### src/rtl/cpu_dbg_pkg.sv
// Shared debug-controller definitions: FSM states and register-index constants.
package cpu_dbg_pkg;

  localparam int REG_IDX_W = 5;
  localparam logic [REG_IDX_W-1:0] PC_TAG = '0;

  typedef enum logic [2:0] {
    RSC_IDLE,
    RSC_RUN,
    RSC_CAPPC,
    RSC_SEND,
    RSC_SEL
  } rsc_state_e;

endpackage

### src/rtl/rsc_down_counter.sv
// Loadable down-counter that saturates at zero; used for run length and settle time.
module rsc_down_counter #(
  parameter int W = 16
) (
  input  logic         clk,
  input  logic         rst,
  input  logic         load,
  input  logic         en,
  input  logic [W-1:0] load_val,
  output logic         zero
);

  logic [W-1:0] count;

  // Load has priority; decrement stops at zero so the count never wraps.
  always_ff @(posedge clk or posedge rst) begin
    if (rst)                   count <= '0;
    else if (load)             count <= load_val;
    else if (en && count != '0) count <= count - 1'b1;
  end

  assign zero = (count == '0);

endmodule

### src/rtl/regscan_ctrl.sv
// Run/scan controller: runs the CPU for N cycles, freezes it, then streams PC
// and a register range out as a valid/ready word stream.
module regscan_ctrl
  import cpu_dbg_pkg::*;
#(
  parameter int RUN_W     = 16,
  parameter int FIRST_REG = 1,
  parameter int LAST_REG  = 31,
  parameter int SETTLE    = 1
) (
  input  logic                 clk,
  input  logic                 rst,
  input  logic                 start,
  input  logic [RUN_W-1:0]     run_cycles,
  output logic                 cpu_rstn,
  output logic                 cpu_en,
  output logic [REG_IDX_W-1:0] reg_sel,
  input  logic [31:0]          reg_data,
  input  logic [31:0]          pc,
  output logic                 out_valid,
  input  logic                 out_ready,
  output logic [REG_IDX_W-1:0] out_idx,
  output logic [31:0]          out_data,
  output logic                 out_last,
  output logic                 busy,
  output logic                 done
);

  localparam logic [REG_IDX_W-1:0] FIRST_IDX = REG_IDX_W'(FIRST_REG);
  localparam logic [REG_IDX_W-1:0] LAST_IDX  = REG_IDX_W'(LAST_REG);
  localparam logic [RUN_W-1:0]     SETTLE_LD = RUN_W'(SETTLE - 1);

  rsc_state_e       state, nxt;
  logic             accept;
  logic             run_load, run_en, run_zero;
  logic             set_load, set_en, set_zero;
  logic [RUN_W-1:0] run_ld_val;
  logic             on_pc;

  // Counter holds "cycles remaining after this one", so RUN exits when it reads zero.
  assign run_ld_val = (run_cycles == '0) ? '0 : run_cycles - 1'b1;

  rsc_down_counter #(.W(RUN_W)) u_run_cnt (
    .clk      (clk),
    .rst      (rst),
    .load     (run_load),
    .en       (run_en),
    .load_val (run_ld_val),
    .zero     (run_zero)
  );

  rsc_down_counter #(.W(RUN_W)) u_set_cnt (
    .clk      (clk),
    .rst      (rst),
    .load     (set_load),
    .en       (set_en),
    .load_val (SETTLE_LD),
    .zero     (set_zero)
  );

  // State register.
  always_ff @(posedge clk or posedge rst) begin
    if (rst) state <= RSC_IDLE;
    else     state <= nxt;
  end

  // Next-state and per-state strobes; cpu_en and out_valid come straight from the state.
  always_comb begin
    nxt       = state;
    accept    = 1'b0;
    cpu_en    = 1'b0;
    out_valid = 1'b0;
    run_load  = 1'b0;
    run_en    = 1'b0;
    set_load  = 1'b0;
    set_en    = 1'b0;
    case (state)
      RSC_IDLE: begin
        if (start) begin
          accept   = 1'b1;
          run_load = 1'b1;
          nxt      = (run_cycles == '0) ? RSC_CAPPC : RSC_RUN;
        end
      end
      RSC_RUN: begin
        cpu_en = 1'b1;
        run_en = 1'b1;
        if (run_zero) nxt = RSC_CAPPC;
      end
      RSC_CAPPC: nxt = RSC_SEND;
      RSC_SEND: begin
        out_valid = 1'b1;
        if (out_ready) begin
          nxt      = out_last ? RSC_IDLE : RSC_SEL;
          set_load = ~out_last;
        end
      end
      RSC_SEL: begin
        set_en = 1'b1;
        if (set_zero) nxt = RSC_SEND;
      end
      default: nxt = RSC_IDLE;
    endcase
  end

  assign busy = (state != RSC_IDLE);

  // Output word, register select, sticky CPU reset release and done pulse.
  always_ff @(posedge clk or posedge rst) begin
    if (rst) begin
      cpu_rstn <= 1'b0;
      reg_sel  <= '0;
      out_idx  <= '0;
      out_data <= '0;
      out_last <= 1'b0;
      done     <= 1'b0;
      on_pc    <= 1'b0;
    end else begin
      done <= 1'b0;
      if (accept) cpu_rstn <= 1'b1;
      case (state)
        RSC_CAPPC: begin
          out_data <= pc;
          out_idx  <= PC_TAG;
          out_last <= 1'b0;
          on_pc    <= 1'b1;
        end
        RSC_SEND: begin
          if (out_ready) begin
            if (out_last) begin
              done    <= 1'b1;
              reg_sel <= '0;
            end else begin
              reg_sel <= on_pc ? FIRST_IDX : reg_sel + 1'b1;
            end
          end
        end
        RSC_SEL: begin
          if (set_zero) begin
            out_data <= reg_data;
            out_idx  <= reg_sel;
            out_last <= (reg_sel == LAST_IDX);
            on_pc    <= 1'b0;
          end
        end
        default: ;
      endcase
    end
  end

endmodule

### config.mk
export PLATFORM = ihp-sg13g2
export DESIGN_NAME = regscan_ctrl
export DESIGN_NICKNAME = d
export VERILOG_FILES = /design/src/rtl/cpu_dbg_pkg.sv /design/src/rtl/rsc_down_counter.sv /design/src/rtl/regscan_ctrl.sv
export SDC_FILE = /design/constraint.sdc
export NUM_CORES = 1
export LEC_CHECK = 0
export BUFFER_PORTS_ARGS = -buffer_cell sg13g2_buf_2
export CAP_MARGIN = 20
export CORE_AREA = 24 24 140 189
export DETAILED_ROUTE_END_ITERATION = 16
export DIE_AREA = 0 0 164 213
export GPL_TIMING_DRIVEN = 0
export PLACE_DENSITY = 0.78
export SKIP_LAST_GASP = 1
export SYNTH_ARGS = -nofsm -noshare
export SYNTH_HDL_FRONTEND = slang
export SYNTH_SLANG_ARGS = --single-unit
export TNS_END_PERCENT = 1
### constraint.sdc
create_clock -name clk -period 2.6 [get_ports clk]
set_input_delay 0.39 -clock clk [delete_from_list [all_inputs] [get_ports clk]]
set_output_delay 0.39 -clock clk [all_outputs]
set_load 0.05 [all_outputs]
### ihp-sg13g2_excerpts/config.mk
# Excerpt of ihp-sg13g2/config.mk
# The design's config.mk overrides what is set with ?=.
export DONT_USE_CELLS += \
sg13g2_lgcp_1 \
sg13g2_sighold \
sg13g2_slgcp_1 \
sg13g2_dfrbp_2
export IO_PLACER_V ?= Metal2
export IO_PLACER_H ?= Metal3
export MIN_ROUTING_LAYER    ?= Metal2
export MAX_ROUTING_LAYER    ?= Metal5
### ihp-sg13g2_excerpts/tech.lef
# Excerpt of ihp-sg13g2/lef/sg13g2_tech.lef
LAYER Metal2
  TYPE ROUTING ;
  DIRECTION VERTICAL ;
  PITCH 0.48 ;
  WIDTH 0.20 ;
END Metal2
LAYER Metal3
  TYPE ROUTING ;
  DIRECTION HORIZONTAL ;
  PITCH 0.42 ;
  WIDTH 0.20 ;
END Metal3
LAYER Metal4
  TYPE ROUTING ;
  DIRECTION VERTICAL ;
  PITCH 0.48 ;
  WIDTH 0.20 ;
END Metal4
LAYER Metal5
  TYPE ROUTING ;
  DIRECTION HORIZONTAL ;
  PITCH 0.42 ;
  WIDTH 0.20 ;
END Metal5
# Excerpt of ihp-sg13g2/lef/sg13g2_stdcell.lef
SITE CoreSite
  CLASS CORE ;
  SIZE 0.48 BY 3.78 ;
END CoreSite
### ihp-sg13g2_excerpts/setRC.tcl
# Excerpt of ihp-sg13g2/setRC.tcl
# Resistance in kohm and capacitance in pF, per um of wire. Final timing uses extracted values instead.
set_layer_rc -layer Metal2 -resistance 2.53519E-03 -capacitance 1.69121E-04
set_layer_rc -layer Metal3 -resistance 1.54329E-03 -capacitance 1.82832E-04
set_layer_rc -layer Metal4 -resistance 6.31424E-04 -capacitance 1.66454E-04
set_layer_rc -layer Metal5 -resistance 6.84051E-04 -capacitance 8.57431E-05
set_wire_rc -signal -resistance 2.07259E-03 -capacitance 1.73072E-04
set_wire_rc -clock -resistance 2.48603E-03 -capacitance 1.44812E-04
### ihp-sg13g2_excerpts/cells.lib
/* An excerpt, not the whole library; the values are those that the flow read. Cells: for some kinds
   of gate, the type with the most total area after synthesis of the first run. It also covers part
   of the worst setup path after synthesis of the first run. Delay tables are given for some arcs of
   that path. Of an arc's conditions, only those that set its delay on the path are kept. Other
   cells, attributes and tables are omitted. */
/* ihp-sg13g2/lib/sg13g2_stdcell_typ_1p20V_25C.lib */
library (sg13g2_stdcell_typ_1p20V_25C) {
  delay_model : table_lookup;
  capacitive_load_unit (1,pf);
  leakage_power_unit : "1pW";
  time_unit : "1ns";
  voltage_unit : "1V";
  nom_temperature : 25;
  nom_voltage : 1.2;
  operating_conditions (sg13g2_stdcell_typ_1p20V_25C) {
    process : 1;
    temperature : 25;
    voltage : 1.2;
  }
  lu_table_template (TIMING_DELAY_7x7ds1) {
    variable_1 : input_net_transition;
    variable_2 : total_output_net_capacitance;
  }
  cell (sg13g2_a21oi_1) {
    area : 9.072;
    cell_leakage_power : 114.477;
    pin (Y) {
      direction : "output";
      function : "!((A1*A2)+B1)";
    }
    pin (A1) {
      direction : "input";
      capacitance : 0.00301392;
    }
    pin (A2) {
      direction : "input";
      capacitance : 0.00304949;
    }
    pin (B1) {
      direction : "input";
      capacitance : 0.00287829;
    }
  }
  cell (sg13g2_buf_2) {
    area : 9.072;
    pin (X) {
      direction : "output";
      function : "A";
      timing () {
        related_pin : "A";
        timing_sense : positive_unate;
        timing_type : combinational;
        cell_fall (TIMING_DELAY_7x7ds1) {
          index_1 ("0.0186, 0.0966, 0.174, 0.3294, 0.6408, 1.263, 2.5074");
          index_2 ("0.001, 0.0468, 0.078, 0.1296, 0.216, 0.36, 0.6");
          values ( \
            "0.0610477, 0.122568, 0.157706, 0.215185, 0.311077, 0.470558, 0.736255", \
            "0.0973287, 0.160149, 0.195372, 0.252816, 0.348678, 0.508213, 0.773823", \
            "0.121182, 0.185907, 0.221283, 0.278717, 0.374545, 0.533945, 0.799671", \
            "0.154834, 0.224317, 0.259635, 0.317004, 0.4127, 0.572011, 0.837483", \
            "0.200369, 0.278554, 0.314848, 0.371552, 0.466412, 0.625818, 0.890958", \
            "0.25536, 0.348347, 0.386094, 0.442896, 0.537948, 0.696205, 0.961124", \
            "0.323575, 0.436744, 0.478766, 0.539276, 0.635419, 0.794093, 1.05872" \
          );
        }
      }
    }
    pin (A) {
      direction : "input";
      capacitance : 0.00261926;
    }
  }
  cell (sg13g2_dfrbpq_1) {
    area : 48.9888;
    cell_leakage_power : 510.516;
    pin (Q) {
      direction : "output";
      function : "IQ";
    }
    pin (CLK) {
      direction : "input";
      capacitance : 0.00276968;
    }
    pin (D) {
      direction : "input";
      capacitance : 0.00141962;
    }
    pin (RESET_B) {
      direction : "input";
      capacitance : 0.00508666;
    }
    ff (IQ,IQN) {
      clear : "RESET_B'";
      clocked_on : "CLK";
      next_state : "D";
    }
  }
  cell (sg13g2_mux2_1) {
    area : 18.144;
    cell_leakage_power : 246.339;
    pin (X) {
      direction : "output";
      function : "(!S*A0)+(S*A1)";
      timing () {
        related_pin : "S";
        timing_sense : negative_unate;
        timing_type : combinational;
        when : "(A0 * !A1)";
        cell_fall (TIMING_DELAY_7x7ds1) {
          index_1 ("0.0186, 0.0966, 0.174, 0.3294, 0.6408, 1.263, 2.5074");
          index_2 ("0.001, 0.0234, 0.039, 0.0648, 0.108, 0.18, 0.3");
          values ( \
            "0.138607, 0.204684, 0.240811, 0.299048, 0.395457, 0.555442, 0.821987", \
            "0.171992, 0.237997, 0.274246, 0.332492, 0.428918, 0.58914, 0.855724", \
            "0.193266, 0.259153, 0.295551, 0.353757, 0.450214, 0.610351, 0.876965", \
            "0.223782, 0.289763, 0.326061, 0.384371, 0.480781, 0.640974, 0.90745", \
            "0.268417, 0.334422, 0.370815, 0.429111, 0.525507, 0.685743, 0.952196", \
            "0.330238, 0.396961, 0.433315, 0.491585, 0.588106, 0.748273, 1.01484", \
            "0.412935, 0.481315, 0.517845, 0.576458, 0.672935, 0.833431, 1.0999" \
          );
        }
      }
    }
    pin (A0) {
      direction : "input";
      capacitance : 0.00278055;
    }
    pin (A1) {
      direction : "input";
      capacitance : 0.00288461;
    }
    pin (S) {
      direction : "input";
      capacitance : 0.00505031;
    }
  }
  cell (sg13g2_nor2_1) {
    area : 7.2576;
    cell_leakage_power : 82.9235;
    pin (Y) {
      direction : "output";
      function : "!(A+B)";
    }
    pin (A) {
      direction : "input";
      capacitance : 0.00304068;
    }
    pin (B) {
      direction : "input";
      capacitance : 0.00291906;
    }
  }
  cell (sg13g2_o21ai_1) {
    area : 9.072;
    cell_leakage_power : 126.64;
    pin (Y) {
      direction : "output";
      function : "!((A1+A2)*B1)";
    }
    pin (A1) {
      direction : "input";
      capacitance : 0.00337155;
    }
    pin (A2) {
      direction : "input";
      capacitance : 0.0033406;
    }
    pin (B1) {
      direction : "input";
      capacitance : 0.00320963;
    }
  }
  cell (sg13g2_or4_1) {
    area : 14.5152;
    pin (X) {
      direction : "output";
      function : "(A+B+C+D)";
      timing () {
        related_pin : "A";
        timing_sense : positive_unate;
        timing_type : combinational;
        cell_fall (TIMING_DELAY_7x7ds1) {
          index_1 ("0.0186, 0.0966, 0.174, 0.3294, 0.6408, 1.263, 2.5074");
          index_2 ("0.001, 0.0234, 0.039, 0.0648, 0.108, 0.18, 0.3");
          values ( \
            "0.186325, 0.273292, 0.314355, 0.376627, 0.47518, 0.635858, 0.90263", \
            "0.21251, 0.299456, 0.341238, 0.403, 0.501472, 0.662333, 0.928837", \
            "0.231399, 0.318971, 0.360401, 0.422785, 0.520952, 0.681753, 0.948369", \
            "0.259576, 0.349301, 0.391453, 0.454151, 0.552887, 0.713769, 0.980452", \
            "0.297874, 0.392412, 0.436033, 0.500334, 0.599201, 0.760749, 1.0277", \
            "0.342544, 0.448359, 0.494647, 0.560988, 0.661532, 0.823234, 1.09098", \
            "0.390952, 0.517973, 0.570618, 0.642783, 0.748923, 0.912335, 1.18113" \
          );
        }
      }
    }
    pin (A) {
      direction : "input";
      capacitance : 0.00258785;
    }
    pin (B) {
      direction : "input";
      capacitance : 0.00249715;
    }
    pin (C) {
      direction : "input";
      capacitance : 0.00246439;
    }
    pin (D) {
      direction : "input";
      capacitance : 0.00238229;
    }
  }
}
Cells and area after synthesis of the first run, for the excerpt's cell types:

Instances and area
* dfrbpq_1: number 81, total area 3968.1 µm²
* mux2_1: number 63, total area 1143.1 µm²
* o21ai_1: number 38, total area 344.7 µm²
* a21oi_1: number 24, total area 217.7 µm²
* nor2_1: number 30, total area 217.7 µm²
* or4_1: number 6, total area 87.1 µm²
* buf_2: number 8, total area 72.6 µm²
* types not in the excerpt (31): number 205, total area 2257.0 µm²
* all cells: number 455, total area 8308.0 µm²

Cell delays on the worst setup path before layout of the first run:

No wires, ideal clock.

* path type: input -> register
* input arrival: 0.3900 ns

Arcs
* or4_1: arc A to X, transitions fall to fall, slew at the input 0.0000 ns, load capacitance 0.0026 pF, arc delay 0.1862 ns, output arrival 0.5762 ns
* buf_2: arc A to X, transitions fall to fall, slew at the input 0.0407 ns, load capacitance 0.0253 pF, arc delay 0.1042 ns, output arrival 0.6804 ns
* or4_1: arc D to X, transitions fall to fall, slew at the input 0.0514 ns, load capacitance 0.0080 pF, arc delay 0.1788 ns, output arrival 0.8592 ns
* nor4_1: arc C to Y, transitions fall to rise, slew at the input 0.0581 ns, load capacitance 0.0086 pF, arc delay 0.2002 ns, output arrival 1.0594 ns
* mux2_1: arc S to X, transitions rise to fall, slew at the input 0.2055 ns, load capacitance 0.0027 pF, arc delay 0.2046 ns, output arrival 1.2640 ns
* mux2_1: arc A0 to X, transitions fall to fall, slew at the input 0.0345 ns, load capacitance 0.0014 pF, arc delay 0.1051 ns, output arrival 1.3690 ns

* arrival: 1.3690 ns
* data required time: 2.4780 ns
* slack: 1.1089 ns

==> metrics, run 1 <==
result of the run finished, violations left; Clock transition at path regs 0.03 ns; Worst Max-Slew Pin Slew 0.404 ns; Maximum Capacitance Violations 0; core box area 18,800 sq um; setup repair after global routing missed its margin false; count of endpoints failing hold in the final timing report 0; CP Data Arrival Time 2.46 ns; final worst setup slack 0.312 ns; total congestion overflow after global routing 0; clock root buffer master sg13g2_buf_8; final worst path period need 2.29 ns; Placement Rows 43; maximum vdd drop 0.0139 V; Syn. warnings 1; half-perimeter wire length after placement 15,400 um; nature of the critical path endpoint flop; number of synthesized register bits 81; CTS tree built; fraction of layout instances using a drive strength above 1 28.0%; P&R area growth vs syn 27.5%; post-synthesis area per instance 18.3 sq um; all-layer global routing usage 7.27%; maximum number of buffers from clock root to sink 2; worst rel slew slack 83.9%; number of inserted filler cells in the final layout 952; Pre-antenna DRT Iters 4; effective utilization at floorplan 44.2%; Final Util 56.3%; hold-fix buffer count after cts 0; number of distinct library cells after synthesis 38; classification of the worst setup path flop to flop; largest fanout on the critical path 8; worst setup skew after layout 0.00692 ns; area of the mapped netlist 8310 sq um; vias in the first global route 4,084; CTS H-Tree Depth 4; post-CTS setup buffer count 0; net count reported at finish 725; clock sink total 81; Syn Inst Count 455; Max Slew Vio Count 0; Die X 164 um; max-fanout violation count 1; most common cell after layout, fill and taps aside sg13g2_buf_2; Synth Net Count 539; maximum number of pins on one net before global-route repair 17; height of the die 213 um; share of the clock period used by the worst path after layout 88.0%; Hold Worst Slack 0.279 ns; worst skew pair latency 0.29 ns; wire length of the first global-routing pass 28,400 um; violations in the final reports max-fanout violations; diode insertion count for antenna repair 0; detailed-route DRC error count 0; wire per inst 28.9 um; First DRT Iteration DRCs 192; timing-limited maximum frequency 437 MHz; most used cells in the layout excluding fill and tap cells 139 x sg13g2_buf_2, 81 x sg13g2_dfrbpq_1, 63 x sg13g2_mux2_1; Die Footprint 34,900 sq um; number of clock buffers inserted by TritonCTS 17; type of the tightest min-delay check flop to flop; final-report setup violation count 0; number of antenna-violating nets in the routed design 0; antenna violations before repair 0; count of pins on the block boundary 132; leakage power 603 nW; minimum setup slack after placement 0.313 ns; vias per std cell 6.13; I/O Buffers 131; Worst setup SP type flop; fraction of the yosys area taken by sequential cells 47.8%; final-layout setup total negative slack 0 ns; most used flip-flop cell after synthesis sg13g2_dfrbpq_1; total power density per cell area 605 nW/um^2; number of well taps 0; CP required 2.77 ns; Post-CTS Resized 0; routed wire length 18,900 um; vias after detailed routing 4,008; final weighted congestion of routability-driven global placement 0.587
-- state kept, by name, summed over array words and instances (netlist names) --
signal / flops
state: 3
cpu_rstn: 1
u_set_cnt.count: 16
out_last: 1
reg_sel: 5
u_run_cnt.count: 16
done: 1
on_pc: 1
out_data: 32
out_idx: 5
-- routing by layer --
| metal | wire, um | share of wire, % | global-route usage, % |
|---|---|---|---|
| Metal2 | 9710 | 51 | 18.2 |
| Metal5 | 0 | 0 | 0 |
| Metal4 | 511 | 2.7 | 0.116 |
| Metal3 | 8690 | 46 | 11.5 |
-- cell type report --
| type | count | area [sq um] | share of cell area, % |
|---|---|---|---|
| Timing Repair Buffer | 167 | 1450 | 13.7 |
| Inverter | 21 | 114 | 1.08 |
| Buffer | 25 | 357 | 3.38 |
| Clock inverter | 15 | 81.6 | 0.771 |
| Multi-Input combinational cell | 328 | 3870 | 36.5 |
| Clock buffer | 17 | 749 | 7.08 |
| Sequential cell | 81 | 3970 | 37.5 |
-- kinds of logic (layout without fill, tap and decap cells) --
logic type / Yosys count / count (layout) / synth area share (%)
buffers and inverters: 46 / 245 / 5.68
DFF: 81 / 81 / 47.8
xor gates and xnor gates: 19 / 19 / 3.32
AOI/OAI and AO/OA: 74 / 74 / 8.69
and+or+nand+nor: 164 / 164 / 18.9
muxes: 71 / 71 / 15.7
-- worst max-delay path, stage by stage, from the launching register on --
cell and delay (ns):
sg13g2_dfrbpq_1 0.16, sg13g2_buf_2 0.07, sg13g2_buf_1 0.15, sg13g2_nor2_1 0.12, sg13g2_nand2_1 0.11, sg13g2_buf_8 0.10
sg13g2_buf_1 0.17, sg13g2_o21ai_1 0.17, sg13g2_buf_4 0.15, sg13g2_buf_16 0.08, sg13g2_buf_1 0.28, sg13g2_buf_16 0.16
sg13g2_buf_1 0.22, sg13g2_mux2_1 0.23
-- per-stage QoR --
| step | total power (W) | cell area [sq um] | instances |
|---|---|---|---|
| finish | 0.00641 | 10600 | 654 |
| global route | 0.00670 | 10600 | 654 |
| CTS | 0.00643 | 10600 | 654 |
| detailed placement | 0.00505 | 9760 | 622 |
| global placement | 0.00493 | 9500 | 586 |
| floorplan | 0.00437 | 8310 | 455 |
-- worst paths after layout --
check / to / depth (start not counted) / startpoint / slack, ns
setup / recovery: out_data[12]$_DFFE_PP0P_ / 13 / state[0]$_DFFE_PP0P_ / 0.31
hold / removal: u_set_cnt.count[15]$_DFFE_PP0P_ / 2 / u_set_cnt.count[15]$_DFFE_PP0P_ / 0.28
setup reg to reg: out_data[12]$_DFFE_PP0P_ / 13 / state[0]$_DFFE_PP0P_ / 0.31
hold reg to reg: u_set_cnt.count[15]$_DFFE_PP0P_ / 2 / u_set_cnt.count[15]$_DFFE_PP0P_ / 0.28
max in group asynchronous: out_data[7]$_DFFE_PP0P_ / 6 / rst / 1.50
min in group asynchronous: u_run_cnt.count[9]$_DFFE_PP0P_ / 4 / rst / 0.59
-- synthesized netlist by cell type (all sizes together), types with 12 or more instances --
master	n	area share, %
a21oi	25	2.8
nor2	31	2.8
mux2	71	16
buf	25	4.3
dfrbpq	81	48
nor4	17	2.4
o21ai	38	4.1
xnor2	13	2.3
nor3	22	2.8
nand3	12	1.3
nand2	29	2.6
inv	21	1.4
-- power breakdown --
part           total (W)  internal, W  switching (W)
sequential       0.00264      0.00241       0.000228
combinational    0.00241     0.000986        0.00142
clock            0.00135     0.000937       0.000417
Note: power is estimated with default switching activity, not from simulation.
==> inputs of run 2 (changes only) <==
- CORE_AREA: 24 24 140 189 -> 24 24 161 164
- CTS_BUF_LIST: default -> sg13g2_buf_4 sg13g2_buf_8 sg13g2_buf_16
- DIE_AREA: 0 0 164 213 -> 0 0 185 188
==> metrics, run 2 (synthesis results as in run 1) <==
uppermost routed layer Metal4; power share of the combinational group 37.5%; fraction of layout instances using a drive strength above 1 28.0%; total power density per cell area 607 nW/um^2; antenna violations before repair 0; CP required 2.95 ns; half-perimeter wire length after placement 15,200 um; vias per std cell 6.19; wire per inst 29.0 um; share of the clock period used by the worst path after layout 84.6%; nature of the critical path endpoint flop; Maximum Capacitance Violations 0; setup repair after global routing missed its margin false; Hold Worst Slack 0.142 ns; diode insertion count for antenna repair 0; total congestion overflow after global routing 0; final weighted congestion of routability-driven global placement 0.646; Max Slew Vio Count 0; flip-flop count of the largest register, all copies and words added 32; maximum number of buffers from clock root to sink 2; Clock Power Share 21.4%; I/O Buffers 131; P&R area growth vs syn 27.3%; CTS H-Tree Depth 4; number of clock buffers inserted by TritonCTS 17; detailed-route DRC error count 0; final worst path period need 2.20 ns; CP Data Arrival Time 2.54 ns; leakage power 588 nW; core box area 18,600 sq um; number of standard cells in the final layout excluding fillers 654; share of total power in sequential cells 41.1%; number of antenna-violating nets in the routed design 0; CTS tree built; classification of the worst setup path flop to flop; switch share 32.2%; number of well taps 0; vias in the first global route 4,265; stage delay of the slowest cell on the critical path 0.29 ns; Cell Int Power 0.00436 W; worst setup skew after layout 0.0203 ns; post-CTS setup buffer count 0; effective utilization at floorplan 44.6%; wl on Metal2 9260 um; Placed Instances 622; result of the run finished, violations left; Metal4 wire len 528 um; wire length of the first global-routing pass 28,900 um; violations in the final reports max-fanout violations; clock sink total 81; Metal3 Wirelength 9210 um; Placement Rows 36; count of pins on the block boundary 132; maximum vdd drop 0.00855 V; most common cell after layout, fill and taps aside sg13g2_buf_2; registers with the most flip-flops out_data: 32 flops, u_run_cnt.count: 16 flops, u_set_cnt.count: 16 flops; Die Footprint 34,800 sq um; max-fanout violation count 1; Post-CTS Resized 0; most repeated library cell on the critical path sg13g2_buf_1; clock root buffer master sg13g2_buf_4; placed instance area 9760 sq um; P_sw 0.00207 W; all-layer global routing usage 7.26%; final-layout setup total negative slack 0 ns; worst skew pair latency 0.47 ns; final-report setup violation count 0; height of the die 188 um; type of the tightest min-delay check input port to flop; Clock transition at path regs 0.04 ns; maximum number of pins on one net before global-route repair 17; worst rel slew slack 77.8%; standard cell with the maximum stage delay on the critical path sg13g2_buf_1; Worst setup SP type flop; timing-limited maximum frequency 455 MHz; Pre-antenna DRT Iters 5; largest fanout on the critical path 8; post-layout instance area 10,600 sq um; count of endpoints failing hold in the final timing report 0; list of cells traversed by the critical path buf_2 -> buf_1 -> nor2_1 -> nand2_1 -> buf_8 -> buf_1 -> o21ai_1 -> buf_4 -> buf_16 -> buf_1 -> buf_16 -> buf_1 -> mux2_1; routed wire length 19,000 um; Die X 185 um; most used cells in the layout excluding fill and tap cells 139 x sg13g2_buf_2, 81 x sg13g2_dfrbpq_1, 63 x sg13g2_mux2_1; Worst Max-Slew Pin Slew 0.555 ns; vias after detailed routing 4,048; largest register by flop count out_data; First DRT Iteration DRCs 196; net count reported at finish 725; hold-fix buffer count after cts 0
==> run 2: worst paths after layout <==
check                                          start                         endpoint  slack, ns  cells past startpoint
worst max register to register  state[0]$_DFFE_PP0P_         out_data[15]$_DFFE_PP0P_       0.40                     13
worst min-delay path                  run_cycles[15]  u_run_cnt.count[15]$_DFFE_PP0P_       0.14                      3
min in group asynchronous                        rst         out_data[18]$_DFFE_PP0P_       0.37                      3
worst max-delay path            state[0]$_DFFE_PP0P_         out_data[15]$_DFFE_PP0P_       0.40                     13
max in group asynchronous                        rst          out_data[7]$_DFFE_PP0P_       1.72                      5
worst min register to register  cpu_rstn$_DFFE_PP0P_             cpu_rstn$_DFFE_PP0P_       0.28                      1
==> run 2: final cells by class <==
class	count	area, sq um
flip-flops and latches	81	3970
inverters	21	114
clock inverters	15	81.6
fillers	960	8040
multi-input cells	328	3870
plain buffers	25	357
clock buffers	17	740
repair buffers	167	1450
==> run 2: critical path: cells and delay by family (launching register included) <==
family	cells	cell delay, ns
buf+inv	9	1.33
mux	1	0.22
simple gates	2	0.21
flops	1	0.17
compound gates	1	0.14
==> run 2: power by group through the flow <==
stage	Combinational (W)	Sequential [W]	Clock (W)
floorplan	0.00130	0.00307	0
detailed placement	0.00239	0.00265	0
CTS	0.00241	0.00264	0.00140
global route	0.00259	0.00268	0.00147
global placement	0.00229	0.00264	0
finish	0.00241	0.00264	0.00138
==> run 2: through the flow <==
step	setup WS [ns]	utilization [%]	total power, W
4_1_cts	0.372	56.8	0.00645
2_1_floorplan	0.598	-	0.00437
3_3_place_gp	0.0245	51.0	0.00493
3_5_place_dp	0.400	52.4	0.00504
6_report	0.401	56.8	0.00643
5_1_grt	0.253	56.8	0.00674
==> run 2: routing by layer <==
metal	vias up	global-route usage [%]
Metal1	2077	-
Metal4	0	0.177
Metal5	-	0
Metal2	1888	17.1
Metal3	83	12.2
